The PDK used here is ASAP7 with modified .lib files: the timing, capacitance and power values were changed, while the .lef, .gds and wire RC files are unchanged. All results below are for the modified .lib, and differ from what the original PDK gives.

===== config.mk =====
export PLATFORM = asap7
export DESIGN_NAME = scan_chain_ctrl
export DESIGN_NICKNAME = d
export VERILOG_FILES = /design/src/rtl/scan_ctrl_pkg.sv /design/src/rtl/scan_shift_reg.sv /design/src/rtl/scan_chain_ctrl.sv
export SDC_FILE = /design/constraint.sdc
export NUM_CORES = 1
export LEC_CHECK = 0
export BC_NLDM_LIB_FILES = /design/modified/asap7sc7p5t_AO_RVT_FF_nldm_211120.lib /design/modified/asap7sc7p5t_INVBUF_RVT_FF_nldm_220122.lib /design/modified/asap7sc7p5t_OA_RVT_FF_nldm_211120.lib /design/modified/asap7sc7p5t_SIMPLE_RVT_FF_nldm_211120.lib /design/modified/asap7sc7p5t_SEQ_RVT_FF_nldm_220123.lib
export BUFFER_PORTS_ARGS = -buffer_cell BUFx3_ASAP7_75t_R
export CAP_MARGIN = 20
export CORE_ASPECT_RATIO = 1.75
export CORE_UTILIZATION = 40
export CORNER = BC
export CTS_BUF_LIST = BUFx4_ASAP7_75t_R
export DETAILED_ROUTE_END_ITERATION = 7
export SLEW_MARGIN = 25
export SYNTH_ARGS = -nofsm -noshare
export SYNTH_HDL_FRONTEND = slang
export SYNTH_SLANG_ARGS = --single-unit

===== constraint.sdc =====
# times in ps, capacitances in fF
create_clock -name clock -period 187 [get_ports clock]
set_clock_uncertainty 20 [all_clocks]
set_input_delay 37.4 -clock clock [delete_from_list [all_inputs] [get_ports clock]]
set_output_delay 37.4 -clock clock [all_outputs]
set_load 1 [all_outputs]

===== src/rtl/scan_ctrl_pkg.sv =====
// Shared types for the scan chain test sequencer.
package scan_ctrl_pkg;

    localparam int unsigned STATE_W = 3;

    typedef enum logic [STATE_W-1:0] {
        ST_IDLE    = 3'd0,
        ST_LOAD    = 3'd1,
        ST_CAPTURE = 3'd2,
        ST_UNLOAD  = 3'd3,
        ST_DONE    = 3'd4
    } state_t;

endpackage


===== src/rtl/scan_shift_reg.sv =====
// Parallel-load / serial-in / serial-out shift register (shifts toward the MSB).
module scan_shift_reg #(
    parameter int unsigned W = 16
) (
    input  logic         clock,
    input  logic         reset_n,
    input  logic         load,
    input  logic [W-1:0] load_val,
    input  logic         shift,
    input  logic         ser_in,
    output logic [W-1:0] q
);

    // Load has priority over shift; serial data enters at bit 0.
    always_ff @(posedge clock or negedge reset_n) begin
        if (!reset_n) begin
            q <= '0;
        end else if (load) begin
            q <= load_val;
        end else if (shift) begin
            q <= {q[W-2:0], ser_in};
        end
    end

endmodule


===== src/rtl/scan_chain_ctrl.sv =====
// Sequences one scan chain through load, capture and unload, returning the captured contents.
module scan_chain_ctrl #(
    parameter int unsigned CHAIN_LEN  = 16,
    parameter int unsigned CAP_CYCLES = 1
) (
    input  logic                 clock,
    input  logic                 reset_n,
    input  logic                 start,
    input  logic                 abort,
    input  logic [CHAIN_LEN-1:0] pattern_in,
    input  logic                 scan_out,
    output logic                 scan_en,
    output logic                 scan_in,
    output logic                 busy,
    output logic                 done,
    output logic [CHAIN_LEN-1:0] result_out
);

    import scan_ctrl_pkg::*;

    localparam int unsigned      CNT_W     = $clog2(CHAIN_LEN + CAP_CYCLES);
    localparam logic [CNT_W-1:0] LOAD_LAST = CNT_W'(CHAIN_LEN - 1);
    localparam logic [CNT_W-1:0] CAP_LAST  = CNT_W'(CAP_CYCLES - 1);

    state_t                 state_q;
    state_t                 state_d;
    logic [CNT_W-1:0]       cnt_q;
    logic [CNT_W-1:0]       cnt_d;
    logic                   scan_en_d;
    logic                   busy_d;
    logic                   done_d;
    logic [CHAIN_LEN-1:0]   result_d;

    logic                   stim_load;
    logic [CHAIN_LEN-1:0]   stim_val;
    logic                   stim_shift;
    logic                   rsp_shift;
    logic [CHAIN_LEN-1:0]   stim_q;
    logic [CHAIN_LEN-1:0]   rsp_q;
    logic                   unused_bits;

    // Stimulus register: MSB drives the chain head; zeros fill behind so scan_in idles low.
    scan_shift_reg #(.W(CHAIN_LEN)) u_stim (
        .clock    (clock),
        .reset_n  (reset_n),
        .load     (stim_load),
        .load_val (stim_val),
        .shift    (stim_shift),
        .ser_in   (1'b0),
        .q        (stim_q)
    );

    // Response register: collects the chain tail, first bit sampled ends at the MSB.
    scan_shift_reg #(.W(CHAIN_LEN)) u_rsp (
        .clock    (clock),
        .reset_n  (reset_n),
        .load     (1'b0),
        .load_val ('0),
        .shift    (rsp_shift),
        .ser_in   (scan_out),
        .q        (rsp_q)
    );

    assign scan_in     = stim_q[CHAIN_LEN-1];
    assign unused_bits = ^{stim_q[CHAIN_LEN-2:0], rsp_q[CHAIN_LEN-1]};

    // Next-state, counter and output decode; abort returns to IDLE and parks the chain head low.
    always_comb begin
        state_d    = state_q;
        cnt_d      = cnt_q;
        scan_en_d  = scan_en;
        busy_d     = busy;
        done_d     = 1'b0;
        result_d   = result_out;
        stim_load  = 1'b0;
        stim_val   = '0;
        stim_shift = 1'b0;
        rsp_shift  = 1'b0;

        if (abort && (state_q == ST_LOAD || state_q == ST_CAPTURE || state_q == ST_UNLOAD)) begin
            state_d   = ST_IDLE;
            cnt_d     = '0;
            scan_en_d = 1'b0;
            busy_d    = 1'b0;
            stim_load = 1'b1;
        end else begin
            case (state_q)
                ST_IDLE: begin
                    if (start && !abort) begin
                        state_d   = ST_LOAD;
                        cnt_d     = '0;
                        scan_en_d = 1'b1;
                        busy_d    = 1'b1;
                        stim_load = 1'b1;
                        stim_val  = pattern_in;
                    end
                end
                ST_LOAD: begin
                    stim_shift = 1'b1;
                    if (cnt_q == LOAD_LAST) begin
                        state_d   = ST_CAPTURE;
                        cnt_d     = '0;
                        scan_en_d = 1'b0;
                    end else begin
                        cnt_d = cnt_q + CNT_W'(1);
                    end
                end
                ST_CAPTURE: begin
                    if (cnt_q == CAP_LAST) begin
                        state_d   = ST_UNLOAD;
                        cnt_d     = '0;
                        scan_en_d = 1'b1;
                    end else begin
                        cnt_d = cnt_q + CNT_W'(1);
                    end
                end
                ST_UNLOAD: begin
                    rsp_shift = 1'b1;
                    if (cnt_q == LOAD_LAST) begin
                        state_d   = ST_DONE;
                        cnt_d     = '0;
                        scan_en_d = 1'b0;
                        busy_d    = 1'b0;
                        done_d    = 1'b1;
                        result_d  = {rsp_q[CHAIN_LEN-2:0], scan_out};
                    end else begin
                        cnt_d = cnt_q + CNT_W'(1);
                    end
                end
                ST_DONE: begin
                    state_d = ST_IDLE;
                    cnt_d   = '0;
                end
                default: begin
                    state_d   = ST_IDLE;
                    cnt_d     = '0;
                    scan_en_d = 1'b0;
                    busy_d    = 1'b0;
                end
            endcase
        end
    end

    // State, counter and registered outputs.
    always_ff @(posedge clock or negedge reset_n) begin
        if (!reset_n) begin
            state_q    <= ST_IDLE;
            cnt_q      <= '0;
            scan_en    <= 1'b0;
            busy       <= 1'b0;
            done       <= 1'b0;
            result_out <= '0;
        end else begin
            state_q    <= state_d;
            cnt_q      <= cnt_d;
            scan_en    <= scan_en_d;
            busy       <= busy_d;
            done       <= done_d;
            result_out <= result_d;
        end
    end

endmodule

===== asap7_excerpts/config.mk =====
# Some lines of asap7/config.mk
# The design's config.mk overrides what is set with ?=.
export DONT_USE_CELLS          = *x1p*_ASAP7* *xp*_ASAP7*
export DONT_USE_CELLS          += SDF* ICG*
export PLACE_DENSITY ?= 0.60
export MIN_ROUTING_LAYER       ?= M2
export MIN_CLK_ROUTING_LAYER   ?= M4
export MAX_ROUTING_LAYER       ?= M7

===== asap7_excerpts/tech.lef =====
# Some lines of asap7/lef/asap7_tech_1x_201209.lef
LAYER M1
  TYPE ROUTING ;
  DIRECTION VERTICAL ;
  PITCH 0.036 ;
  WIDTH 0.018 ;
END M1
LAYER M2
  TYPE ROUTING ;
  DIRECTION HORIZONTAL ;
  WIDTH 0.018 ;
  PITCH 0.045 0.036 ;
END M2
LAYER M3
  TYPE ROUTING ;
  DIRECTION VERTICAL ;
  PITCH 0.036 ;
  WIDTH 0.018 ;
END M3
LAYER M4
  TYPE ROUTING ;
  DIRECTION HORIZONTAL ;
  PITCH 0.048 ;
  WIDTH 0.024 ;
END M4
LAYER M5
  TYPE ROUTING ;
  DIRECTION VERTICAL ;
  PITCH 0.048 ;
  WIDTH 0.024 ;
END M5
LAYER M6
  TYPE ROUTING ;
  DIRECTION HORIZONTAL ;
  PITCH 0.064 ;
  WIDTH 0.032 ;
END M6
LAYER M7
  TYPE ROUTING ;
  DIRECTION VERTICAL ;
  PITCH 0.064 ;
  WIDTH 0.032 ;
  TYPE ROUTING ;
  DIRECTION VERTICAL ;
END M7
# Some lines of asap7/lef/asap7sc7p5t_28_R_1x_220121a.lef
SITE asap7sc7p5t
  CLASS CORE ;
  SIZE 0.054 BY 0.270 ;
END asap7sc7p5t

===== asap7_excerpts/setRC.tcl =====
# Some lines of asap7/setRC.tcl
# kohm/um and fF/um, for estimates until the routed wires are extracted.
set_layer_rc -layer M2 -resistance 4.62311E-02 -capacitance 1.84542E-01
set_layer_rc -layer M3 -resistance 3.63251E-02 -capacitance 1.53955E-01
set_layer_rc -layer M4 -resistance 2.03083E-02 -capacitance 1.89434E-01
set_layer_rc -layer M5 -resistance 1.93005E-02 -capacitance 1.71593E-01
set_layer_rc -layer M6 -resistance 1.18619E-02 -capacitance 1.76146E-01
set_layer_rc -layer M7 -resistance 1.25311E-02 -capacitance 1.47030E-01
set_wire_rc -signal -resistance 3.23151E-02 -capacitance 1.73323E-01
set_wire_rc -clock -resistance 5.13971E-02 -capacitance 1.44549E-01

===== asap7_excerpts/modified/cells.lib =====
/* modified .lib (not the original values) */
/* Excerpt of the modified library that the flow read. Cells: for some kinds of gate, the type with
   the most total area after synthesis of the first run. Some cells of the worst setup path after
   layout of the first run are included. Delay tables are given for some arcs of that path, cut to
   the rows and columns near its slews and loads. Of an arc's conditions, only those that set its
   delay on the path are kept. The other tables are samples, cut to their first index points. Units
   and nominal conditions, the same in each file, are given once. Other cells, attributes and tables
   are omitted. */
/* /design/modified/asap7sc7p5t_AO_RVT_FF_nldm_211120.lib (modified) */
library (asap7sc7p5t_AO_RVT_FF_nldm_211120) {
  delay_model : table_lookup;
  capacitive_load_unit (1,ff);
  leakage_power_unit : "1pW";
  time_unit : "1ps";
  voltage_unit : "1V";
  nom_voltage : 0.77;
  lu_table_template (delay_template_7x7_x1) {
    variable_1 : input_net_transition;
    variable_2 : total_output_net_capacitance;
  }
  power_lut_template (power_template_7x7_x1) {
    variable_1 : input_transition_time;
    variable_2 : total_output_net_capacitance;
  }
  cell (AO21x1_ASAP7_75t_R) {
    area : 0.08748;
    pin (Y) {
      direction : output;
      function : "(A1 * A2) + (B)";
      max_capacitance : 46.08;
      timing () {
        related_pin : "B";
        timing_sense : positive_unate;
        timing_type : combinational;
        when : "(!A1 * A2)";
        cell_rise (delay_template_7x7_x1) {
          index_1 ("5, 10");
          index_2 ("0.72, 1.44");
          values ( \
            "7.34353, 8.85917", \
            "8.40058, 9.89626" \
          );
        }
      }
    }
    pin (A1) {
      direction : input;
      capacitance : 0.607608;
    }
    pin (A2) {
      direction : input;
      capacitance : 0.62149;
    }
    pin (B) {
      direction : input;
      capacitance : 0.621774;
    }
  }
  cell (AOI21x1_ASAP7_75t_R) {
    area : 0.11664;
    leakage_power () {
      value : 29.8933;
    }
    pin (Y) {
      direction : output;
      function : "(!A1 * !B) + (!A2 * !B)";
      max_capacitance : 23.04;
      internal_power () {
        related_pin : "B";
        when : "(!A1 * !A2)";
        rise_power (power_template_7x7_x1) {
          index_1 ("5, 10");
          index_2 ("0.36, 0.72");
          values ( \
            "0.165648, 0.168087", \
            "0.16286, 0.164213" \
          );
        }
      }
    }
    pin (A1) {
      direction : input;
      capacitance : 1.21499;
    }
    pin (A2) {
      direction : input;
      capacitance : 1.06797;
    }
    pin (B) {
      direction : input;
      capacitance : 1.21679;
    }
  }
}
/* /design/modified/asap7sc7p5t_INVBUF_RVT_FF_nldm_220122.lib (modified) */
library (asap7sc7p5t_INVBUF_RVT_FF_nldm_211120) {
  lu_table_template (delay_template_7x7_x1) {
    variable_1 : input_net_transition;
    variable_2 : total_output_net_capacitance;
  }
  cell (BUFx3_ASAP7_75t_R) {
    area : 0.08748;
    pin (Y) {
      direction : output;
      function : "A";
      max_capacitance : 92.16;
      timing () {
        related_pin : "A";
        timing_sense : positive_unate;
        timing_type : combinational;
        cell_rise (delay_template_7x7_x1) {
          index_1 ("10, 20, 40");
          index_2 ("5.76, 11.52, 23.04");
          values ( \
            "15.7213, 20.4446, 29.5974", \
            "18.151, 22.8361, 31.9919", \
            "21.4138, 26.181, 35.2962" \
          );
        }
        cell_fall (delay_template_7x7_x1) {
          index_1 ("10, 20, 40");
          index_2 ("5.76, 11.52");
          values ( \
            "16.1183, 20.3899", \
            "18.8644, 23.1475", \
            "23.1655, 27.5328" \
          );
        }
      }
    }
    pin (A) {
      direction : input;
      capacitance : 0.790605;
    }
  }
  cell (BUFx6f_ASAP7_75t_R) {
    area : 0.1458;
    leakage_power () {
      value : 182.651;
    }
    pin (Y) {
      direction : output;
      function : "A";
      max_capacitance : 184.32;
    }
    pin (A) {
      direction : input;
      capacitance : 1.5198;
    }
  }
  cell (INVx1_ASAP7_75t_R) {
    area : 0.04374;
    leakage_power () {
      value : 25.1145;
    }
    pin (Y) {
      direction : output;
      function : "!A";
      max_capacitance : 46.08;
      timing () {
        related_pin : "A";
        timing_sense : negative_unate;
        timing_type : combinational;
        cell_rise (delay_template_7x7_x1) {
          index_1 ("20, 40, 80");
          index_2 ("1.44, 2.88, 5.76");
          values ( \
            "7.04831, 9.80532, 14.4435", \
            "9.38558, 13.0788, 18.6712", \
            "12.682, 17.6052, 25.134" \
          );
        }
      }
    }
    pin (A) {
      direction : input;
      capacitance : 0.772599;
    }
  }
}
/* /design/modified/asap7sc7p5t_OA_RVT_FF_nldm_211120.lib (modified) */
library (asap7sc7p5t_OA_RVT_FF_nldm_211120) {
  lu_table_template (delay_template_7x7_x1) {
    variable_1 : input_net_transition;
    variable_2 : total_output_net_capacitance;
  }
  power_lut_template (power_template_7x7_x1) {
    variable_1 : input_transition_time;
    variable_2 : total_output_net_capacitance;
  }
  cell (OA31x2_ASAP7_75t_R) {
    area : 0.2187;
    leakage_power () {
      value : 86.3642;
    }
    pin (Y) {
      direction : output;
      function : "(A1 * B1) + (A2 * B1) + (A3 * B1)";
      max_capacitance : 92.16;
      timing () {
        related_pin : "A1";
        timing_sense : positive_unate;
        timing_type : combinational;
        cell_rise (delay_template_7x7_x1) {
          index_1 ("5, 10");
          index_2 ("1.44, 2.88");
          values ( \
            "17.8934, 20.2656", \
            "19.0192, 21.3999" \
          );
        }
      }
      internal_power () {
        related_pin : "B1";
        when : "(!A1 * !A2 * A3)";
        rise_power (power_template_7x7_x1) {
          index_1 ("5, 10, 20");
          index_2 ("1.44, 2.88");
          values ( \
            "0.144734, 0.149288", \
            "0.142355, 0.146833", \
            "0.14034, 0.143521" \
          );
        }
      }
    }
    pin (A1) {
      direction : input;
      capacitance : 0.83033;
    }
    pin (A2) {
      direction : input;
      capacitance : 0.833991;
    }
    pin (A3) {
      direction : input;
      capacitance : 0.984886;
    }
    pin (B1) {
      direction : input;
      capacitance : 0.472739;
    }
  }
}
/* /design/modified/asap7sc7p5t_SIMPLE_RVT_FF_nldm_211120.lib (modified) */
library (asap7sc7p5t_SIMPLE_RVT_FF_nldm_250407) {
  lu_table_template (delay_template_7x7) {
    variable_1 : input_net_transition;
    variable_2 : total_output_net_capacitance;
  }
  cell (AND3x1_ASAP7_75t_R) {
    area : 0.08748;
    cell_leakage_power : 37.3997;
    leakage_power () {
      value : 37.3997;
    }
    pin (Y) {
      direction : output;
      function : "(A * B * C)";
      max_capacitance : 46.08;
    }
    pin (A) {
      direction : input;
      capacitance : 0.699055;
    }
    pin (B) {
      direction : input;
      capacitance : 0.655318;
    }
    pin (C) {
      direction : input;
      capacitance : 0.690596;
    }
  }
  cell (AND4x2_ASAP7_75t_R) {
    area : 0.11664;
    pin (Y) {
      direction : output;
      function : "(A * B * C * D)";
      max_capacitance : 92.16;
      timing () {
        related_pin : "B";
        timing_sense : positive_unate;
        timing_type : combinational;
        cell_rise (delay_template_7x7) {
          index_1 ("5, 10, 20, 40");
          index_2 ("2.88, 5.76");
          values ( \
            "25.8015, 30.6533", \
            "26.6635, 31.5083", \
            "28.489, 33.3296", \
            "31.9567, 36.8502" \
          );
        }
      }
    }
    pin (A) {
      direction : input;
      capacitance : 0.702827;
    }
    pin (B) {
      direction : input;
      capacitance : 0.656597;
    }
    pin (C) {
      direction : input;
      capacitance : 0.654163;
    }
    pin (D) {
      direction : input;
      capacitance : 0.673135;
    }
  }
  cell (NAND2x2_ASAP7_75t_R) {
    area : 0.1458;
    cell_leakage_power : 56.9583;
    leakage_power () {
      value : 56.9583;
    }
    pin (Y) {
      direction : output;
      function : "(!A) + (!B)";
      max_capacitance : 92.16;
      timing () {
        related_pin : "A";
        timing_sense : negative_unate;
        timing_type : combinational;
        cell_rise (delay_template_7x7) {
          index_1 ("5, 10");
          index_2 ("1.44, 2.88, 5.76");
          values ( \
            "6.31583, 7.97029, 11.1818", \
            "7.66587, 9.33037, 12.5623" \
          );
        }
      }
    }
    pin (A) {
      direction : input;
      capacitance : 1.74224;
    }
    pin (B) {
      direction : input;
      capacitance : 1.84406;
    }
  }
  cell (NOR3x2_ASAP7_75t_R) {
    area : 0.2916;
    cell_leakage_power : 45.5775;
    leakage_power () {
      value : 45.5775;
    }
    pin (Y) {
      direction : output;
      function : "(!A * !B * !C)";
      max_capacitance : 92.16;
      timing () {
        related_pin : "A";
        timing_sense : negative_unate;
        timing_type : combinational;
        cell_rise (delay_template_7x7) {
          index_1 ("5, 10, 20");
          index_2 ("1.44, 2.88, 5.76");
          values ( \
            "3.85713, 5.02343, 7.25051", \
            "4.62857, 5.80021, 8.03751", \
            "5.60175, 7.13959, 9.68168" \
          );
        }
      }
    }
    pin (A) {
      direction : input;
      capacitance : 3.01649;
    }
    pin (B) {
      direction : input;
      capacitance : 2.94886;
    }
    pin (C) {
      direction : input;
      capacitance : 2.73716;
    }
  }
  cell (OR4x1_ASAP7_75t_R) {
    area : 0.10206;
    cell_leakage_power : 33.4621;
    leakage_power () {
      value : 33.4621;
    }
    pin (Y) {
      direction : output;
      function : "(A) + (B) + (C) + (D)";
      max_capacitance : 46.08;
      timing () {
        related_pin : "A";
        timing_sense : positive_unate;
        timing_type : combinational;
        cell_rise (delay_template_7x7) {
          index_1 ("5, 10");
          index_2 ("0.72, 1.44");
          values ( \
            "7.8539, 9.47552", \
            "8.97608, 10.5997" \
          );
        }
      }
    }
    pin (A) {
      direction : input;
      capacitance : 0.742331;
    }
    pin (B) {
      direction : input;
      capacitance : 0.693419;
    }
    pin (C) {
      direction : input;
      capacitance : 0.691937;
    }
    pin (D) {
      direction : input;
      capacitance : 0.712401;
    }
  }
  cell (TIEHIx1_ASAP7_75t_R) {
    area : 0.04374;
    cell_leakage_power : 0.441071;
    leakage_power () {
      value : 0.441071;
    }
    pin (H) {
      direction : output;
      function : "1";
    }
  }
  cell (XNOR2x2_ASAP7_75t_R) {
    area : 0.16038;
    cell_leakage_power : 86.4444;
    leakage_power () {
      value : 86.4444;
    }
    pin (Y) {
      direction : output;
      function : "(A * B) + (!A * !B)";
      max_capacitance : 92.16;
      timing () {
        related_pin : "A";
        timing_sense : non_unate;
        timing_type : combinational;
        cell_rise (delay_template_7x7) {
          index_1 ("5, 10");
          index_2 ("1.44, 2.88, 5.76");
          values ( \
            "11.8191, 13.1115, 15.4319", \
            "12.4777, 13.7732, 16.0912" \
          );
        }
      }
    }
    pin (A) {
      direction : input;
      capacitance : 1.34198;
    }
    pin (B) {
      direction : input;
      capacitance : 1.25778;
    }
  }
}
/* /design/modified/asap7sc7p5t_SEQ_RVT_FF_nldm_220123.lib (modified) */
library (asap7sc7p5t_SEQ_RVT_FF_nldm_220123) {
  lu_table_template (delay_template_7x7) {
    variable_1 : input_net_transition;
    variable_2 : total_output_net_capacitance;
  }
  power_lut_template (passive_power_template_7x1) {
    variable_1 : input_transition_time;
  }
  cell (DFFASRHQNx1_ASAP7_75t_R) {
    area : 0.37908;
    leakage_power () {
      value : 122.029;
    }
    pin (QN) {
      direction : output;
      function : "IQN";
      max_capacitance : 46.08;
      timing () {
        related_pin : "CLK";
        timing_sense : non_unate;
        timing_type : rising_edge;
        cell_fall (delay_template_7x7) {
          index_1 ("5, 10, 20");
          index_2 ("1.44, 2.88, 5.76");
          values ( \
            "32.3526, 37.4053, 45.1119", \
            "33.5823, 38.6356, 46.3399", \
            "35.8191, 40.8793, 48.584" \
          );
        }
      }
    }
    pin (CLK) {
      direction : input;
      capacitance : 0.488057;
      internal_power () {
        when : "(!D * !RESETN * !SETN * !QN)";
        rise_power (passive_power_template_7x1) {
          index_1 ("5, 10, 20");
          values ( \
            "0.17394, 0.171423, 0.168985" \
          );
        }
      }
    }
    pin (D) {
      direction : input;
      capacitance : 0.604726;
    }
    pin (RESETN) {
      direction : input;
      capacitance : 0.778822;
    }
    pin (SETN) {
      direction : input;
      capacitance : 1.12953;
    }
    ff (IQN,IQNN) {
      clear : "!SETN";
      clocked_on : "CLK";
      next_state : "!D";
      preset : "!RESETN";
    }
  }
}

# results with the modified .lib
The excerpt's cells in the synthesized netlist of the first run
{ "synth_cell_usage": {"columns": ["cell_type", "n", "total_area_um2"], "rows": [
  ["DFFASRHQNx1", 58, 21.987],
  ["AOI21x1", 29, 3.383],
  ["OA31x2", 15, 3.280],
  ["AND3x1", 34, 2.974],
  ["INVx1", 46, 2.012],
  ["OR4x1", 18, 1.837],
  ["BUFx6f", 5, 0.729],
  ["AO21x1", 6, 0.525],
  ["BUFx3", 6, 0.525],
  ["AND4x2", 3, 0.350],
  ["NAND2x2", 2, 0.292],
  ["NOR3x2", 1, 0.292],
  ["XNOR2x2", 1, 0.160],
  ["TIEHIx1", 1, 0.044],
  ["types not in the excerpt (23)", 78, 7.582],
  ["total", 303, 45.971]
]} }

Slew, load and delay along the final worst setup path of the first run
Loads are pin plus wire capacitance. Wire resistance can move a delay away from a plain table lookup.
{ "layout_launch": {"path_type": "register to register", "launch_clock_arrival_ps": 40.6} }
{ "layout_path_arcs": {"columns": ["cell_type", "arc", "edge_in_out", "wire_delay_in_ps", "input_transition_ps", "fanout", "load_fF", "arc_delay_ps"], "rows": [
  ["DFFASRHQNx1", "CLK->QN", "rise->fall", 0.0, 12.9, 2, 2.03, 36.2],
  ["BUFx3", "A->Y", "fall->fall", 0.1, 18.2, 10, 9.65, 20.0],
  ["INVx1", "A->Y", "fall->rise", 2.7, 20.6, 2, 2.23, 8.6],
  ["AND4x2", "B->Y", "rise->rise", 0.1, 11.3, 4, 5.40, 30.6],
  ["BUFx3", "A->Y", "rise->rise", 0.9, 23.5, 10, 8.23, 20.2],
  ["AND3x1", "C->Y", "rise->rise", 0.9, 18.8, 1, 0.70, 17.1],
  ["AO21x1", "B->Y", "rise->rise", 0.1, 8.5, 1, 0.78, 8.2]
]} }
{ "layout_capture": {"arrival_time_ps": 186.3, "required_ps": 196.5, "path_slack_ps": 10.3} }

# results with the modified .lib
==> results of run 1 <==
## cell type report
class | count | area [um^2]
fillers | 630 | 55.94
flip-flops and latches | 58 | 21.99
multi-input cells | 177 | 19.79
tie cells | 58 | 2.537
clock buffers | 9 | 0.9185
clock inverters | 5 | 0.2770
repair buffers | 74 | 6.342
well taps | 104 | 3.033
inverters | 48 | 2.143
## metal layers
metal  routed length, um  GRT usage (%)  up-vias
M1                     -              -     1217
M2                   294          12.83     1794
M3                   468          14.74      113
M4                    61          2.556       25
M5                    21          2.159        0
M6                     0              0        0
M7                     0              0        -
## cells by family (layout without fill, tap and decap cells)
kind of cell / after synthesis / after routing / share of synthesized area [%]
AOI/OAI and AO/OA: 62 / 62 / 18.81
xor gates and xnor gates: 2 / 2 / 0.6977
DFF: 58 / 58 / 47.83
and+or+nand+nor: 113 / 113 / 23.53
other: 1 / 58 / 0.09515
buffers and inverters: 67 / 136 / 9.039
## cells in the final DEF, fill, tap and decap left out
cell,count
XNOR2x2,1
BUFx2,21
AO22x1,1
AO22x2,1
OR4x1,18
INVx2,3
NOR2x1,3
BUFx6f,3
OA31x2,15
OR2x2,4
TIEHIx1,58
OR5x1,1
NAND2x2,2
BUFx3,50
NOR3x2,1
XOR2x2,1
OAI21x1,3
AND2x2,31
INVx1,48
NOR2x2,1
AOI22x1,1
OA211x2,1
INVx3,2
OA21x2,1
AND4x2,3
AO21x1,6
AOI21x1,29
AO32x1,4
NAND2x1,2
BUFx4,9
AND4x1,4
OR3x1,6
AND5x1,1
OR4x2,1
AND2x4,1
AND3x1,34
DFFASRHQNx1,58
## cells in the mapped netlist, types with 5 or more instances
library cell and count:
INVx1 46, OA31x2 15, AO21x1 6, AND2x2 31, BUFx3 6, AOI21x1 29, OR4x1 18, AND3x1 34
DFFASRHQNx1 58, BUFx6f 5, OR3x1 6
## how the worst max path moves through the flow
stage / from / endpoint / slack (ps) / cells past startpoint
after floorplan: state_q[0] / u_stim.q[5] / 20 / 6
after global placement: abort / u_stim.q[10] / 13 / 6
after detailed placement: abort / u_stim.q[9] / 11 / 6
after CTS: state_q[0] / u_stim.q[0] / 12 / 5
after global routing: state_q[0] / u_stim.q[0] / 6 / 5
final: state_q[1] / result_out[0] / 10 / 6
## power breakdown
group	total, mW	internal [mW]	switching (mW)
combinational	0.296	0.131	0.165
sequential	0.268	0.246	0.0216
clock	0.247	0.0790	0.168
total	0.811	0.457	0.354
## worst max-delay path, stage by stage, from the launching register on
cell and delay (ps):
DFFASRHQNx1 36, BUFx3 20, INVx1 9, AND4x2 31, BUFx3 20, AND3x1 17, AO21x1 8
## registers in the layout (all words and copies together) (netlist names)
signal,count
busy,1
cnt_q,5
done,1
result_out,16
scan_en,1
state_q,3
u_rsp.q,15
u_stim.q,16
==> metrics.md, run 1 <==
| Metric | Value |
|---|---|
| Outcome | finished, final reports clean |
| Syn-to-layout area delta | 24.04% |
| Final setup fails | 0 |
| Fmax achieved | 5659 MHz |
| GRT overflow | 0 |
| Hold Path Stages | 3 |
| Antenna viol nets, final | 0 |
| Flops & latches, synth | 58 |
| Core area | 113.0 um^2 |
| Worst r2r path cells | 6 |
| R2R Setup Slk | 10 ps |
| Initial DRC Count | 54 |
| Reg clk slew, reported paths | 13 ps |
| Antenna cells | 0 |
| Final cell count without fillers | 533 |
| Global-route wire length before repair | 1.391 mm |
| IO buf count | 40 |
| Max Cap Viol | 0 |
| Clock buffer depth | 2 |
| Synth top area share | 47.83% |
| Root buf cell | BUFx4 |
| H-Tree Depth | 3 |
| Via count | 3149 |
| CTS tree | done |
| Critical path capture point type | flip-flop |
| Setup TNS | 0 ps |
| Max-slew headroom | 77.39% |
| Reg-to-reg startpoint | state_q[1] |
| Die width | 10.10 um |
| Overall Global Routing Usage | 6.668% |
| Critical R2R Capture | result_out[0] |
| Synthesized instance count | 303 |
| Share of post-route cells with drive strength above 1 | 35.43% |
| Placed insts | 498 |
| Setup repair after global routing missed its margin | no |
| Synth area leaders | DFFASRHQNx1, AOI21x1, OA31x2 |
| Crit path max fanout | 10 |
| Slew Viols, Final | 0 |
| Fin crit period | 176.7 ps |
| I/O pins | 41 |
| CTS resizes | 0 |
| Seq/Total Area, Yosys | 47.83% |
| # clock sinks | 58 |
| Pre-CTS setup slack | 11.36 ps |
| Drt wl/cell | 1.585 um |
| Cts bufs inserted | 9 |
| Vias in the first global route | 3029 |
| DRT Pass-1 Iters | 3 |
| Total power | 0.8110 mW |
| Final layout net count | 447 |
| Post-synth top area cell | DFFASRHQNx1 |
| Hold WC Path Type | in2reg |
| Die area | 163.5 um^2 |
| Total Wirelength | 845 um |
| WHS | 1.685 ps |
| Via density | 5.908 |
| Hold_buf cts | 13 |
| Row count | 52 |
| CP Data Required Time | 197 ps |
| Initial Utilization | 40.69% |
| Worst Hold Launch | pattern_in[4] |
| Least-Margin Pin Slew | 72.36 ps |
| Routability congestion estimate from global placement | 0.5252 |
| Crit Path Class | reg2reg |
| Synth cell types | 37 |
| Mapped cell area | 45.97 um^2 |
| Post-Route Utilization | 50.48% |
| Final Hold Fails | 0 |
| Top FF cell, synth | DFFASRHQNx1 |
| Arrival time worst endpoint | 186 ps |
| Worst-skew pair later-pin latency | 41 ps |
| LEAKAGE | 18.75 nW |
| Cell area after layout | 57.02 um^2 |
| VDD IR max | 3.024 mV |
| Final worst slack | 10.29 ps |
| Min-Delay Endpoint | u_stim.q[4] |
| DRC violations left | 0 |
| CP Launch Type | flip-flop |
| Largest net degree at the start of global routing | 33 |
| PwrDens | 14220 mW/mm^2 |
| Synth warn | 1 |
| Post-CTS Setup Inserts | 0 |
| Fin crit share | 94.50% |
| Die Y | 16.18 um |
| Ys async rst share | 100.0% |
| Dpl cell area | 54.30 um^2 |
| Half-perimeter wire length after placement | 602.3 um |
| Avg Inst Size Synth | 0.1517 um^2 |
(Power assumes the default switching activity.)
==> inputs of run 2 (changes only) <==
--- a/config.mk
+++ b/config.mk
@@ -11,7 +11,7 @@
 export CORE_ASPECT_RATIO = 1.75
 export CORE_UTILIZATION = 40
 export CORNER = BC
-export CTS_BUF_LIST = BUFx4_ASAP7_75t_R
+export CTS_BUF_LIST = BUFx8_ASAP7_75t_R
 export DETAILED_ROUTE_END_ITERATION = 7
 export SLEW_MARGIN = 25
 export SYNTH_ARGS = -nofsm -noshare
# results with the modified .lib
==> metrics.md, run 2 (synthesis results as in run 1) <==
| Metric | Value |
|---|---|
| Final Hold Fails | 0 |
| Highest routed layer | M5 |
| Cell area after layout | 56.63 um^2 |
| Fillcell total | 624 |
| Die area | 163.5 um^2 |
| Dpl cell area | 54.30 um^2 |
| Vias in the first global route | 2973 |
| Reg-to-reg startpoint | state_q[1] |
| CTS tree | done |
| Biggest regs | result_out (16), u_stim.q (16), u_rsp.q (15) |
| Via density | 5.965 |
| Syn-to-layout area delta | 23.18% |
| Die width | 10.10 um |
| Via count | 3072 |
| Max-slew headroom | 80.23% |
| Max Cap Viol | 0 |
| Slew Viols, Final | 0 |
| CP Data Required Time | 191 ps |
| Drt wl/cell | 1.592 um |
| R2R Setup Slk | 12 ps |
| Critical path capture point type | flip-flop |
| Outcome | finished, final reports clean |
| Placed insts | 498 |
| Least-Margin Pin Slew | 63.28 ps |
| Setup repair after global routing missed its margin | no |
| Antenna cells | 0 |
| Fmax achieved | 5703 MHz |
| Hold WC Path Type | in2async |
| WL M3 | 447 um |
| Initial DRC Count | 65 |
| Arrival time worst endpoint | 179 ps |
| Reg clk slew, reported paths | 9 ps |
| Share of post-route cells with drive strength above 1 | 33.09% |
| Crit Path Class | reg2reg |
| Largest net degree at the start of global routing | 33 |
| I/O pins | 41 |
| Total power | 0.9071 mW |
| Core area | 113.0 um^2 |
| Half-perimeter wire length after placement | 602.3 um |
| IO buf count | 40 |
| Cts bufs inserted | 9 |
| Final layout net count | 429 |
| Worst r2r path cells | 6 |
| CP Launch Type | flip-flop |
| Routability congestion estimate from global placement | 0.5252 |
| PwrDens | 16020 mW/mm^2 |
| WL M2 | 287 um |
| Setup TNS | 0 ps |
| Most frequent cells in the layout | DFFASRHQNx1, TIEHIx1, BUFx3 |
| Fin crit share | 93.77% |
| Die Y | 16.18 um |
| Antenna viol nets, final | 0 |
| Worst-skew pair later-pin latency | 36 ps |
| H-Tree Depth | 3 |
| VDD IR max | 4.212 mV |
| Clock buffer depth | 2 |
| Total Wirelength | 820 um |
| Global-route wire length before repair | 1.361 mm |
| Fin crit period | 175.3 ps |
| Root buf cell | BUFx8 |
| Critical R2R Capture | result_out[0] |
| Final setup fails | 0 |
| Initial Utilization | 40.69% |
| Overall Global Routing Usage | 6.498% |
| M4 wire length | 65 um |
| GRT overflow | 0 |
| Crit path max fanout | 10 |
| # clock sinks | 58 |
| DRT Pass-1 Iters | 2 |
| DRC violations left | 0 |
| LEAKAGE | 18.87 nW |
| Post-CTS Setup Inserts | 0 |
| Row count | 52 |
| Final cell count without fillers | 515 |
run 2: cell count changes in the layout (fill, tap and decap cells not counted):
cell | previous run | this run
BUFx8 | 0 | 11
BUFx2 | 21 | 3
BUFx4 | 9 | 0
INVx1 | 48 | 46
run 2: layout make-up:
class	instances	area (um^2)	area share, %
well taps	104	3.033	5.355
repair buffers	56	5.030	8.883
clock buffers	11	1.925	3.399
tie cells	58	2.537	4.480
flip-flops and latches	58	21.99	38.83
multi-input cells	177	19.79	34.94
clock inverters	3	0.1895	0.3347
inverters	48	2.143	3.785
run 2: worst max path at each step:
stage	slack, ps	from	to	depth (start not counted)
after floorplan	20	state_q[0]	u_stim.q[5]	6
after global placement	13	abort	u_stim.q[10]	6
after detailed placement	11	abort	u_stim.q[9]	6
after CTS	12	state_q[0]	u_stim.q[0]	5
after global routing	7	state_q[0]	u_stim.q[0]	5
final	12	state_q[1]	result_out[0]	6
run 2: timing repair:
item	CTS	global route
hold buffers	3	0
resized for setup	0	0
hold endpoints to repair	29	0
run 2: worst max-delay path: stages, from the launching register on:
cell and delay, ps:
DFFASRHQNx1 35, BUFx3 20, INVx1 8, AND4x2 31, BUFx3 20, AND3x1 17, AO21x1 8
run 2: metal layers:
layer  vias to the layer above  GRT usage [%]
M7                           -              0
M6                           0              0
M5                           0          2.059
M4                          19          2.658
M3                         116          14.26
M2                        1756          12.53
M1                        1181              -
run 2: power by group:
part           total [mW]  internal (mW)  switching [mW]
registers           0.269          0.247          0.0217
clock network       0.349          0.170           0.179
logic               0.289          0.127           0.162
run 2: per-stage QoR:
step / setup WS, ps / hold WS (ps) / util [%]
final: 11.66 / 0.8588 / 50.13
after global placement: 12.62 / 9.341 / 48.06
after detailed placement: 11.36 / 9.910 / 48.06
after floorplan: 19.77 / 3.877 / -
after global routing: 6.743 / 0.3547 / 50.13
after CTS: 12.38 / 1.340 / 50.13
==> inputs of run 3 (changes only) <==
--- a/config.mk
+++ b/config.mk
@@ -13,6 +13,7 @@
 export CORNER = BC
 export CTS_BUF_LIST = BUFx8_ASAP7_75t_R
 export DETAILED_ROUTE_END_ITERATION = 7
+export SETUP_SLACK_MARGIN = 15.0
 export SLEW_MARGIN = 25
 export SYNTH_ARGS = -nofsm -noshare
 export SYNTH_HDL_FRONTEND = slang
# results with the modified .lib
==> metrics.md, run 3 (synthesis results as in run 1) <==
| Metric | Value |
|---|---|
| CTS tree | done |
| H-Tree Depth | 3 |
| Routability congestion estimate from global placement | 0.5252 |
| Least-Margin Pin Slew | 56.99 ps |
| Crit Path Class | reg2reg |
| Share of post-route cells with drive strength above 1 | 34.05% |
| Root buf cell | BUFx8 |
| Hold WC Path Type | in2async |
| Setup repair after global routing missed its margin | yes |
| DRC violations left | 0 |
| Syn-to-layout area delta | 25.15% |
| Cts bufs inserted | 9 |
| Final Hold Fails | 0 |
| Die area | 163.5 um^2 |
| Largest net degree at the start of global routing | 33 |
| Vias in the first global route | 2997 |
| Cell area after layout | 57.53 um^2 |
| Total Wirelength | 824 um |
| Die width | 10.10 um |
| Worst-skew pair later-pin latency | 36 ps |
| Highest routed layer | M5 |
| Biggest regs | result_out (16), u_stim.q (16), u_rsp.q (15) |
| Antenna cells | 0 |
| Global-route wire length before repair | 1.364 mm |
| DRT Pass-1 Iters | 2 |
| Row count | 52 |
| Max-slew headroom | 82.19% |
| CP Launch Type | flip-flop |
| Half-perimeter wire length after placement | 602.3 um |
| Final layout net count | 435 |
| Via count | 3086 |
| Max Cap Viol | 0 |
| Overall Global Routing Usage | 6.498% |
| WL M2 | 289 um |
| Outcome | finished, final reports clean |
| Final setup fails | 0 |
| Post-Route Utilization | 50.93% |
| Initial DRC Count | 46 |
| PwrDens | 15830 mW/mm^2 |
| Crit path max fanout | 10 |
| FF/Latch Area | 21.99 um^2 |
| GRT overflow | 0 |
| Reg clk slew, reported paths | 9 ps |
| Arrival time worst endpoint | 174 ps |
| Fin crit period | 170.2 ps |
| Initial Utilization | 40.69% |
| CP Data Required Time | 191 ps |
| IO buf count | 40 |
| Multi-input logic area | 19.79 um^2 |
| Dpl cell area | 54.30 um^2 |
| Drt wl/cell | 1.582 um |
| LEAKAGE | 19.90 nW |
| M4 wire length | 62 um |
| Via density | 5.923 |
| Fillcell total | 625 |
| VDD IR max | 4.216 mV |
| Clock buffer depth | 2 |
| I/O pins | 41 |
| Antenna viol nets, final | 0 |
| Fmax achieved | 5874 MHz |
| Slew Viols, Final | 0 |
| WHS | 0.8297 ps |
| WL M3 | 452 um |
| Fin crit share | 91.04% |
| Setup TNS | 0 ps |
| Core area | 113.0 um^2 |
| Die Y | 16.18 um |
| Critical path capture point type | flip-flop |
| Most frequent cells in the layout | DFFASRHQNx1, TIEHIx1, BUFx3 |
| # clock sinks | 58 |
-- run 3: report_power, final --
| group | leakage [nW] | internal (mW) | switching (mW) | total, mW |
|---|---|---|---|---|
| Combinational | 14.1 | 0.130 | 0.163 | 0.293 |
| Clock | 1.26 | 0.170 | 0.179 | 0.349 |
| Sequential | 4.55 | 0.247 | 0.0216 | 0.269 |
-- run 3: path summary, 6_finish.rpt --
| path | startpoint | end | slack [ps] | cells past startpoint |
|---|---|---|---|---|
| setup reg to reg | state_q[1] | result_out[0] | 17 | 6 |
| hold reg to reg | u_rsp.q[14] | u_rsp.q[14] | 10 | 1 |
| hold / removal | reset_n | result_out[3] | 0.8 | 2 |
| min in group clock | pattern_in[0] | u_stim.q[0] | 1 | 3 |
| max in group asynchronous | reset_n | u_rsp.q[2] | 98 | 3 |
| setup / recovery | state_q[1] | result_out[0] | 17 | 6 |
-- run 3: worst max-delay path, stage by stage, from the launching register on --
cell	delay [ps]
DFFASRHQNx1	38
BUFx6f	17
INVx1	7
AND4x2	31
BUFx6f	16
AND3x1	16
AO21x1	8
-- run 3: through the flow --
| stage | setup WS (ps) | std cells | power, mW |
|---|---|---|---|
| global route | 13.35 | 521 | 0.9482 |
| detailed placement | 11.36 | 498 | 0.5609 |
| finish | 16.75 | 521 | 0.9109 |
| CTS | 15.40 | 519 | 0.9160 |
| floorplan | 19.77 | 360 | 0.5132 |
| global placement | 12.62 | 498 | 0.5580 |
-- run 3: final cells by class --
cell class                      instances  area share (%)
Tie cell                               58           4.410
Sequential cell                        58           38.22
Timing Repair Buffer                   62           10.31
Clock buffer                           11           3.345
Inverter                               48           3.725
Multi-Input combinational cell        177           34.39
Clock inverter                          3          0.3294
Tap cell                              104           5.271
-- run 3: layer usage --
metal	up-vias	track usage (%)
M5	0	2.059
M3	110	14.33
M7	-	0
M2	1764	12.44
M1	1193	-
M4	19	2.658
M6	0	0
-- run 3: what timing repair did --
item	CTS	global route
gates cloned	0	0
setup buffers	4	2
gates resized for setup	2	2
pin swaps	0	3
hold buffers	3	0
setup endpoints to repair	17	30
endpoints found under the hold margin	29	0
